**config.mk**
```make
export PLATFORM = asap7
export DESIGN_NAME = frame_encoder
export DESIGN_NICKNAME = d
export VERILOG_FILES = /design/src/rtl/frame_pkg.sv /design/src/rtl/frame_encoder.sv
export SDC_FILE = /design/constraint.sdc
export NUM_CORES = 1
export LEC_CHECK = 0
export BUFFER_PORTS_ARGS = -buffer_cell BUFx2_ASAP7_75t_R
export CORE_MARGIN = 1.5
export CORE_UTILIZATION = 34
export CORNER = BC
export CTS_CLUSTER_SIZE = 40
export DETAILED_ROUTE_END_ITERATION = 7
export PLACE_DENSITY_LB_ADDON = 0.3
export SYNTH_ARGS = -nofsm -noshare
export SYNTH_HDL_FRONTEND = slang
export SYNTH_SLANG_ARGS = --single-unit
export TNS_END_PERCENT = 5
```
**constraint.sdc**
```tcl
# times in ps, capacitances in fF
create_clock -name aclk -period 310 [get_ports aclk]
set_clock_uncertainty 10 [all_clocks]
set_input_delay 93 -clock aclk [delete_from_list [all_inputs] [get_ports aclk]]
set_output_delay 93 -clock aclk [all_outputs]
set_load 3 [all_outputs]
```
**src/rtl/frame_pkg.sv**
```systemverilog
// frame_pkg: shared definitions for the frame_encoder byte-stream framer.
//   - default delimiter / escape byte values
//   - fsm_state_t: framer FSM state encoding
//   - crc8_update(): CRC-8, poly 0x07, MSB first, no reflection, no final xor
package frame_pkg;

  localparam logic [7:0] START_BYTE_DEF = 8'h7E;
  localparam logic [7:0] STOP_BYTE_DEF  = 8'h7F;
  localparam logic [7:0] ESC_BYTE_DEF   = 8'h7D;
  localparam logic [7:0] ESC_XOR_DEF    = 8'h20;

  typedef enum logic [2:0] {
    IDLE,
    DATA,
    ESC,
    CRC,
    STOP
  } fsm_state_t;

  function automatic logic [7:0] crc8_update(input logic [7:0] crc,
                                             input logic [7:0] data);
    logic [7:0] c;
    c = crc ^ data;
    for (int unsigned i = 0; i < 8; i++) begin
      c = c[7] ? ((c << 1) ^ 8'h07) : (c << 1);
    end
    return c;
  endfunction

endpackage

```
**src/rtl/frame_encoder.sv**
```systemverilog
// frame_encoder: wraps each AXI4-Stream frame as START, payload, STOP and
// byte-stuffs reserved bytes (START/STOP/ESC) as ESC, byte ^ ESC_XOR.
// Optional feature macro: FRAME_CRC_EN appends an escaped CRC-8 byte before STOP.
// Ports:
//   aclk, areset                 clock, synchronous active-high reset
//   target_tvalid/tready/tlast/tdata      input frame bytes
//   initiator_tvalid/tready/tlast/tdata   encoded stream (tlast only with STOP)
module frame_encoder
  import frame_pkg::*;
#(
  parameter logic [7:0] START_BYTE = START_BYTE_DEF,
  parameter logic [7:0] STOP_BYTE  = STOP_BYTE_DEF,
  parameter logic [7:0] ESC_BYTE   = ESC_BYTE_DEF,
  parameter logic [7:0] ESC_XOR    = ESC_XOR_DEF
) (
  input  logic       aclk,
  input  logic       areset,
  input  logic       target_tvalid,
  output logic       target_tready,
  input  logic       target_tlast,
  input  logic [7:0] target_tdata,
  output logic       initiator_tvalid,
  input  logic       initiator_tready,
  output logic       initiator_tlast,
  output logic [7:0] initiator_tdata
);

  fsm_state_t r_state, w_next;
  logic       r_tvalid, r_tlast, r_last;
  logic [7:0] r_tdata, r_pend;

  logic       w_free, w_in_hs, w_in_special;
  logic       w_load, w_load_last, w_tready, w_pend_load;
  logic [7:0] w_load_data, w_pend_data;
  fsm_state_t w_esc_tail;

`ifdef FRAME_CRC_EN
  logic [7:0] r_crc;
  logic       r_crc_done;
  logic       w_crc_special;
  // TAIL is not a real state: it resolves straight to CRC or STOP.
  localparam fsm_state_t TAIL_NEXT = CRC;
  assign w_crc_special = (r_crc == START_BYTE) || (r_crc == STOP_BYTE) ||
                         (r_crc == ESC_BYTE);
  // The CRC byte reuses the ESC/pend path with r_last set, so r_crc_done
  // tells ESC whether the CRC is still owed or STOP comes next.
  assign w_esc_tail = r_crc_done ? STOP : CRC;
`else
  localparam fsm_state_t TAIL_NEXT = STOP;
  assign w_esc_tail = STOP;
`endif

  assign w_free       = !r_tvalid || initiator_tready;
  assign w_in_hs      = (r_state == DATA) && target_tvalid && w_free;
  assign w_in_special = (target_tdata == START_BYTE) ||
                        (target_tdata == STOP_BYTE) ||
                        (target_tdata == ESC_BYTE);

  always_comb begin
    w_next      = r_state;
    w_load      = 1'b0;
    w_load_data = '0;
    w_load_last = 1'b0;
    w_tready    = 1'b0;
    w_pend_load = 1'b0;
    w_pend_data = target_tdata ^ ESC_XOR;
    case (r_state)
      IDLE: begin
        if (target_tvalid && w_free) begin
          w_load      = 1'b1;
          w_load_data = START_BYTE;
          w_next      = DATA;
        end
      end
      DATA: begin
        w_tready = w_free;
        if (w_in_hs) begin
          w_load = 1'b1;
          if (w_in_special) begin
            w_load_data = ESC_BYTE;
            w_pend_load = 1'b1;
            w_next      = ESC;
          end else begin
            w_load_data = target_tdata;
            if (target_tlast) w_next = TAIL_NEXT;
          end
        end
      end
      ESC: begin
        if (w_free) begin
          w_load      = 1'b1;
          w_load_data = r_pend;
          w_next      = r_last ? w_esc_tail : DATA;
        end
      end
`ifdef FRAME_CRC_EN
      CRC: begin
        if (w_free) begin
          w_load = 1'b1;
          if (w_crc_special) begin
            w_load_data = ESC_BYTE;
            w_pend_load = 1'b1;
            w_pend_data = r_crc ^ ESC_XOR;
            w_next      = ESC;
          end else begin
            w_load_data = r_crc;
            w_next      = STOP;
          end
        end
      end
`endif
      STOP: begin
        if (w_free) begin
          w_load      = 1'b1;
          w_load_data = STOP_BYTE;
          w_load_last = 1'b1;
          w_next      = IDLE;
        end
      end
      default: w_next = IDLE;
    endcase
  end

  always_ff @(posedge aclk) begin
    if (areset) begin
      r_state  <= IDLE;
      r_tvalid <= 1'b0;
      r_tlast  <= 1'b0;
      r_tdata  <= '0;
      r_pend   <= '0;
      r_last   <= 1'b0;
`ifdef FRAME_CRC_EN
      r_crc      <= '0;
      r_crc_done <= 1'b0;
`endif
    end else begin
      r_state <= w_next;
      if (w_free) begin
        r_tvalid <= w_load;
        r_tlast  <= w_load_last;
        if (w_load) r_tdata <= w_load_data;
      end
      if (w_pend_load) r_pend <= w_pend_data;
      if (w_in_hs && target_tlast) r_last <= 1'b1;
      else if (r_state == STOP && w_free) r_last <= 1'b0;
`ifdef FRAME_CRC_EN
      if (r_state == IDLE && w_load) begin
        r_crc      <= '0;
        r_crc_done <= 1'b0;
      end else if (w_in_hs) begin
        r_crc <= crc8_update(r_crc, target_tdata);
      end else if (r_state == CRC && w_free) begin
        r_crc_done <= 1'b1;
      end
`endif
    end
  end

  assign target_tready    = w_tready;
  assign initiator_tvalid = r_tvalid;
  assign initiator_tlast  = r_tlast;
  assign initiator_tdata  = r_tdata;

endmodule

```
[Yosys cells after proc, flatten, opt, wreduce, memory -nomap -nowiden]
Cells that the tools add are included.
Cells by class
  bitwise operators: 1
  equality and inequality tests: 11
  reductions and logical operators: 14
  mux-type cells: 23
Operators by type and width (number)
  one-hot mux 8 bit (4 select lines): 1
  equality test 8 x 7 -> 1 bit (second input constant): 3
  2-to-1 mux 3 bit: 7
  2-to-1 mux 8 bit: 2
  one-hot mux 3 bit (4 select lines): 1
  2-to-1 mux 1 bit: 10
  != test 2 bit (second input constant): 4
  2-to-1 mux 7 bit: 1
  logical AND 1 bit: 5
  AND reduction 5 bit: 1
  equality test 3 x 1 -> 1 bit (second input constant): 1
  equality test 3 x 2 -> 1 bit (second input constant): 1
  equality test 3 bit (second input constant): 1
  logical NOT 3 bit: 1
  logical OR 1 bit: 3
  != test 3 bit (second input constant): 1
  one-hot mux 1 bit (3 select lines): 1
  AND reduction 2 bit: 1
  nonzero test 2 bit: 1
  OR reduction 2 bit: 1
  logical NOT 1 bit: 1
  NOT 1 bit: 1
Storage, ports and cells
  bits of input ports: 13
  word-level logic and storage cells: 55
  output and inout bits: 11
  register bits after elaboration: 22

[Logic depth before layout (Yosys ltp)]
Gate-level depths: netlist (run 1).
  depth in word-level cells: 6
  gate-level depth with buffers: 6
  depth with buffers taken out: 4

[Least setup slack after synthesis (run 1)]
Ideal clock, no wire load.
  kind: input -> output
  start: input port initiator_tready
  end: output port target_tready
  slack: 68.7 ps
  arrival: 138.3 ps
  data required time: 207.0 ps
  path buffers: 0
  stages: 2
  cell sequence: OR2x6 -> AND4x2
On the way
  word-level cells in the longest chain between the ends: 2
Ends and longest elaborated chain
  start: declaration: line frame_encoder.sv:23  | input logic initiator_tready,
  logical OR 1 bit: line frame_encoder.sv:53  | assign w_free = !r_tvalid || initiator_tready;
  2-to-1 mux 1 bit: line frame_encoder.sv:67  | case (r_state)
  end: declaration: line frame_encoder.sv:19  | output logic target_tready,
Every way passes these cells.

[Final worst setup path (run 1)]
Same ends and word-level chain as after synthesis.

==> results of run 1 <==
## power breakdown
| group | switching (mW) | internal [mW] | leakage [nW] |
|---|---|---|---|
| Sequential | 0.0102 | 0.122 | 3.57 |
| Clock | 0.0362 | 0.0152 | 0.179 |
| Combinational | 0.0490 | 0.0368 | 6.88 |
## final timing paths
check / slack [ps] / from / depth (start not counted) / endpoint
hold reg to reg: 28 / r_pend[7] / 1 / r_pend[7]
setup / recovery: 39 / initiator_tready / 4 / target_tready
hold / removal: 28 / r_pend[7] / 1 / r_pend[7]
setup reg to reg: 106 / r_state[1] / 4 / initiator_tdata[6]
## layer usage
layer,share of wire (%),wire (µm)
M2,44,142
M3,42,137
M4,11,36
M5,2.8,9
M6,0,0
M7,0,0
## worst register-to-register path, stage delays in order, from the launching register on
cell                  delay [ps]
DFFHQNx1_ASAP7_75t_R          69
INVx1_ASAP7_75t_R             35
AO21x1_ASAP7_75t_R            31
OR2x2_ASAP7_75t_R             30
AOI221x1_ASAP7_75t_R          18
## sequential cells by signal, summed over array words and instances (netlist names)
register          flops
initiator_tlast       1
r_last                1
r_pend                8
initiator_tvalid      1
initiator_tdata       8
r_state               3
## stage by stage
| step | area, µm² | total power, mW | worst slack, ps | cells | utilization (%) |
|---|---|---|---|---|---|
| floorplan | 17.7 | 0.209 | 68.7 | 124 | - |
| global placement | 20.1 | 0.223 | 40.1 | 194 | 39.9 |
| detailed placement | 20.1 | 0.223 | 39.4 | 194 | 39.9 |
| CTS | 20.4 | 0.272 | 39.2 | 198 | 40.5 |
| global route | 20.4 | 0.278 | 35.3 | 198 | 40.5 |
| finish | 20.4 | 0.270 | 39.5 | 198 | 40.5 |
## cell usage in the layout, fill, tap and decap left out, types with 2 or more instances in the layout
cell type,instances
DFFHQNx1_ASAP7_75t_R,22
AOI211x1_ASAP7_75t_R,2
INVx1_ASAP7_75t_R,24
OR3x1_ASAP7_75t_R,2
NAND2x1_ASAP7_75t_R,5
AOI22x1_ASAP7_75t_R,6
OR4x1_ASAP7_75t_R,3
OA211x2_ASAP7_75t_R,6
AO21x1_ASAP7_75t_R,5
AND5x2_ASAP7_75t_R,2
AOI221x1_ASAP7_75t_R,11
NOR2x1_ASAP7_75t_R,6
AND2x2_ASAP7_75t_R,3
AOI21x1_ASAP7_75t_R,6
BUFx2_ASAP7_75t_R,26
BUFx3_ASAP7_75t_R,2
## cells by family (layout without fill, tap and decap cells)
logic type      after synthesis  count (layout)
buf+inv                      32              54
simple gates                 27              27
fa+ha+maj                     1               1
flops                        22              22
compound gates               42              42
## final cells by class
type	count	area (µm²)
Tap cell	52	1.52
Clock buffer	3	0.219
Fill cell	269	30.0
Multi-Input combinational cell	70	9.21
Inverter	25	1.14
Sequential cell	22	6.42
Timing Repair Buffer	25	1.85
Clock inverter	1	0.0729
==> summary by stage, run 1 <==
Worst setup path
The critical path startpoint category is an input pin. For the worst setup path, the data required time is 207 ps. Data arrives at the worst endpoint at ~170 ps. The sort of element at the end of the critical path is an output pin.

Grouping stages by cell kind, the critical path spends the most delay in simple AND/OR/NAND/NOR gates. In this design, the stage delay of the slowest critical-path cell is 25 ps. Along the worst path, the maximum fanout reaches 5. The critical-path cell with the highest stage delay is AND4x2_ASAP7_75t_R.

The most numerous cell type found on the critical path is BUFx2_ASAP7_75t_R. Traced cell by cell, the critical path runs through BUFx2, OR2x6, AND4x2, BUFx2. Together, buffers and inverters on the worst path number 2.

The critical path in this run is classified as in -> out.

Synth
By count the netlist is led by INVx1_ASAP7_75t_R (24), DFFHQNx1_ASAP7_75t_R (22), AOI221x1_ASAP7_75t_R (11). After synthesis, the cell types taking the most area are DFFHQNx1_ASAP7_75t_R (36%), AOI221x1_ASAP7_75t_R (13%), INVx1_ASAP7_75t_R (5.9%). Summing the areas of all xor and xnor instances in the mapped netlist gives 0% of the synthesized area. After synthesis, the largest area contributor takes up a little over a third of total cell area. For this run, the number of Yosys warnings is 1.

The number of different library cells used by synthesis comes to 32. A synthesized cell averages 0.142 µm². The number of standard cells after synthesis is between 100 and 150. After synthesis the cells add up to 17.7 µm². After Yosys synthesis, full adders, half adders and majority gates account for 0.743% of the synthesized area. The share of synthesized cell area in and, or, nand and nor gates is about 17%. The most used flip-flop cell after synthesis is DFFHQNx1_ASAP7_75t_R.

The synthesized netlist devotes 34.2% of its cell area to compound gates. The number of nets handed over by synthesis was 137. By area, the combinational part of the netlist is dominated by compound AO/OA/AOI/OAI gates. The proportion of synthesized flip-flops having asynchronous set or reset is 0%. The count of state elements after synthesis is 22. Summing the sequential cell areas from Yosys gives 36.3% of the chip area. The synthesized design spends more area on one cell type than any other, namely DFFHQNx1_ASAP7_75t_R.

In the post-synthesis netlist, the cell with the most instances is INVx1_ASAP7_75t_R.

Clock network
Buffers inserted to repair hold after CTS numbered 0. The H-tree depth is 1. The number of CTS-inserted buffers is 3. The total setup buffers inserted after CTS is 0. The clock latency on the worst-skew pair is roughly 36 ps.

For this design, the sink count on the clock tree is 22. In this run the clock root is driven by a BUFx2_ASAP7_75t_R. After clock tree synthesis, the clock-pin slew on the worst setup and hold paths is slightly above 30 ps. TritonCTS built the clock tree.

The clock passes through at most 2 buffers. In this run, post-CTS repair resized a total of 0 instances.

Drt
The detail route stage leaves a number of antenna-violating nets equal to 0. The sum of routed wire length over all layers is 326 µm. The total via count in the routed design is 1179.

The via-per-instance ratio is roughly 6.0. The DRC violation count after routing is 0. After the first detailed-routing iteration, the DRC count stood at 7. Dividing the detail-routed wire length by the instance count gives 1.65 µm. The detailed-router iteration count before antenna repair is 2.

Timing
The worst path uses 87.3% of the clock period. The final total negative setup slack is 0 ps. The final-report max-slew violation count is 0. Measured against its own limit, the worst slew margin works out to between 70% and 80%.

The slew at the pin closest to its max-slew limit is about 73 ps. The tightest hold path in the finished design has a slack of around 28 ps. Setup repair after global routing left no endpoint under its margin. The maximum achievable frequency is approximately 3.7 GHz. The worst path in the final design needs a cycle of approximately 270 ps, including I/O delays and setup.

Setup violations remaining at the end of the flow were counted as 0. The hold violation count in the final report is 0.

Finish
Cells with a size suffix above 1 make up 34.9% of the layout. The antenna diode count is 0. The growth of design area from synthesis to finish is 15.7%.

At the end of the flow, the number of nets in the layout was 160.

Global route
The global routing stage identified its most utilized layer as M2. The global-route wire length before repair is 542 µm. The final global-route overflow total is 0. The global-route track usage on M2 is under 10%. The all-layer global routing usage is under 10%.

Global routing used ~7% of the available M3 tracks. The via count of the first global-routing pass is 1151. The maximum number of pins on one net before global-route repair is 19. The global-route track usage on M4 is 2.59%.

Floorplanning
The number of placement rows is 26. The die is 10.2 µm wide. For this configuration, the core starts out at a cell density of roughly a third. The area of the die is 104 µm². The vertical extent of the die is 10.2 µm.

In this run the count of I/O pins placed on the die edge is 24. The area of the core is 50.4 µm².

Placed design
The final weighted congestion of routability-driven global placement is 0.513. The wire-length estimate of the detail-placed layout is around 250 µm. In this run the tool buffered the top-level ports with 23 buffer cells.

Hold path
The path class of the tightest hold or removal check is reg -> reg.

Power
The largest voltage drop on the vdd net is 1.92 mV. The power density over cell area is around 13000 mW/mm². The cell leakage power is 10.6 nW.

Status
The run finished with clean final reports.

Run
Max-cap violations in this run came to 0.
Power figures use the tool's default switching activity.
==> run 2: changes to the inputs <==
ABC_AREA = 1   (was default)
==> summary by stage, run 2 <==
Status
The flow ran to the end, and the final reports show no timing, DRC or antenna violations.

Finish
The share of the core filled with cells in the final layout is 40.0%. The final instance area is about 23 µm². The share of post-route cells with drive strength above 1 is 33.5%. The number of nets in the layout is 202.

0 antenna diodes ended up in the layout. In the layout the commonest cells are INVx1_ASAP7_75t_R (28), BUFx2_ASAP7_75t_R (26), NOR2x1_ASAP7_75t_R (23). The growth of design area from synthesis to finish is 14.5%. The final instance count without filler cells is roughly 240. The most frequent standard cell in the layout excluding fill and tap cells is INVx1_ASAP7_75t_R.

Timing
The normalized max-slew margin is 76.7%. Setup repair after global routing left no endpoint under its margin. The maximum achievable frequency is 3.77 GHz. The slew at the pin closest to its max-slew limit is 74.6 ps. The hold violation count in the final report is 0. The final hold slack is about 27 ps. The count of final setup violators is 0.

The final-report max-slew violation count was 0. The worst path meets setup with 44.8 ps of slack. In the finished design, the share of the clock period the worst path needs comes to 85.5%. The post-layout minimum cycle time is 265 ps. The final total negative setup slack is 0 ps.

Worst setup path
The worst setup path is captured at an output pin. The number of cells on the worst reg-to-reg path is 8. The endpoint of the worst setup timing path is target_tready. The critical path's top delay family is simple AND/OR/NAND/NOR gates.

The critical path starts at initiator_tready. The cell depth of the worst setup path is 4. At the worst endpoint, the required time is roughly 210 ps. The startpoint identified for the worst register-to-register timing path is r_state[1]. The critical-path cell with the highest stage delay is NOR2x1_ASAP7_75t_R.

The arrival time at the worst endpoint is 162 ps. The worst register-to-register path ends at r_pend[1]. The register-to-register path setup slack is 110 ps. Along the worst path, the maximum fanout reaches 5. The critical path startpoint category is an input pin. The number of buffers and inverters on the critical path is 2. The largest stage delay on the critical path is 21 ps.

The critical setup path kind is in -> out. Walking the worst path, the cells encountered are BUFx2, NOR2x1, NOR2x1, BUFx2.

Clock network
The H-tree depth is 1. The later pin in the worst-skew pair is clocked with a latency of 35 ps. No sink is reached through more buffers than the 2 on the longest clock path. The clock slew seen by the registers of the worst setup and hold paths is 29 ps. TritonCTS built the clock tree.

Counting every sink on the clock net gives 22. The number of CTS-inserted buffers is 3. Post-CTS timing repair inserted 0 buffers for setup. The post-cts repair resize count is 0.

The buffer cell driving the clock tree root is BUFx2_ASAP7_75t_R. After clock tree synthesis, the flow added hold-fix buffers numbering 0.

Floorplanning
The die covers 115 µm². In this run the core area contains 28 standard-cell rows. The floorplan step defined a core boundary enclosing 58.4 µm². The vertical extent of the die is 10.7 µm. For this design the top-level I/O count stands at 24. The horizontal extent of the die is between 10 and 15 µm. The starting density of the core is 34.9%.

Power
The power density over cell area is 13800 mW/mm². In this run the static leakage power is 12.9 nW. The post-layout total power is 0.322 mW. Across the VDD grid, the largest voltage drop is 2.08 mV.

Drt
After detailed routing, the average wire length per cell comes to 1.37 µm. The total via count in the routed design is 1309. In the detailed route, the total length drawn on M4 is 24 µm.

The first TritonRoute pass finished after 2 iterations. The via-per-instance ratio is 5.36. The DRC violation count after routing is 0. Wire segments on M3 add up to 151 µm in the final route. The detailed-routing wirelength on M2 is 139 µm. Once detail routing completed, the nets flagged for antenna violations numbered 0.

In this run, the number of DRC markers left after iteration 0 of detailed routing was 23. Summed over all layers, the routed wires come to between 300 and 400 µm.

Placed design
Detailed placement ended at an HPWL of ~280 µm. The worst slack after detailed placement is 45.8 ps. The congestion estimate from routability-driven global placement came to just under 0.5. The number of placed instances, taps included, is 240.

The placed instances occupy a cell area of 23.0 µm². The total of buffers placed on input and output ports is 23.

Synth
The post-synth design cell area is between 20 and 25 µm². The most used flip-flop cell after synthesis is DFFHQNx1_ASAP7_75t_R. The count of state elements after synthesis is 22.

The number of library cell types mapped by synthesis is 24. The commonest cells after synthesis are INVx1_ASAP7_75t_R (28), NOR2x1_ASAP7_75t_R (23), DFFHQNx1_ASAP7_75t_R (22). The biggest area contributor in the post-synthesis netlist is DFFHQNx1_ASAP7_75t_R. Counting flops with an async set or reset pin after synthesis yields a share of 0%.

The number of nets in the synthesized netlist is between 150 and 200. In this run the biggest area consumer among cell types represents between 30% and 40% of the synthesized area. The most instantiated library cell after synthesis is INVx1_ASAP7_75t_R. The total number of yosys warnings is 1. By area the synthesized netlist is led by DFFHQNx1_ASAP7_75t_R (31%), NOR2x1_ASAP7_75t_R (9.9%), AOI21x1_ASAP7_75t_R (9.7%).

After synthesis, flip-flops and latches occupy 31.5% of the total area. The number of standard cells after synthesis is about 160. The mean post-synth cell area is around 0.12 µm².

Hold path
In this run the worst hold path is classified as reg -> reg.

Global route
The global-route wire length before repair is 565 µm. The maximum number of pins on one net before global-route repair is 18. The final global-route overflow total is 0. The via count of the first global-routing pass came to roughly 1300. The all-layer global routing usage is 3.77%.

Run
Max-cap violations in this run came to 0.
[run 2: metal layers]
layer / up-vias / part of all wire [%] / global-route usage [%]
M6: 0 / 0 / 0
M2: 699 / 41 / 8.35
M3: 39 / 45 / 7.38
M7: - / 0 / 0
M1: 557 / - / -
M4: 14 / 7.2 / 1.14
M5: 0 / 5.7 / 1.48
[run 2: worst min-delay path by stage]
stage / slack (ps) / endpoint / depth (start not counted) / startpoint
floorplan: 24 / r_pend[0] / 1 / r_pend[0]
global placement: 26 / r_pend[0] / 1 / r_pend[0]
detailed placement: 26 / r_pend[0] / 1 / r_pend[0]
CTS: 27 / r_pend[0] / 1 / r_pend[0]
global route: 28 / r_pend[0] / 1 / r_pend[0]
finish: 27 / r_pend[0] / 1 / r_pend[0]
[run 2: cell type report]
type	instances	area, µm²
Fill cell	326	35.1
Multi-Input combinational cell	103	11.4
Sequential cell	22	6.42
Timing Repair Buffer	27	2.03
Tap cell	56	1.63
Inverter	32	1.57
Clock buffer	3	0.219
Clock inverter	1	0.0729
[run 2: kinds of logic after synthesis]
| family | Yosys count | share of synthesized area (%) |
|---|---|---|
| AOI/OAI and AO/OA | 50 | 27.5 |
| and+or+nand+nor | 53 | 28.4 |
| buffers and inverters | 38 | 12.6 |
| DFF | 22 | 31.5 |
[run 2: report_power, final]
part	switching, mW	internal (mW)	total (mW)
registers	0.00649	0.124	0.131
clock network	0.0363	0.0152	0.0515
logic	0.0870	0.0530	0.140
total	0.130	0.193	0.322
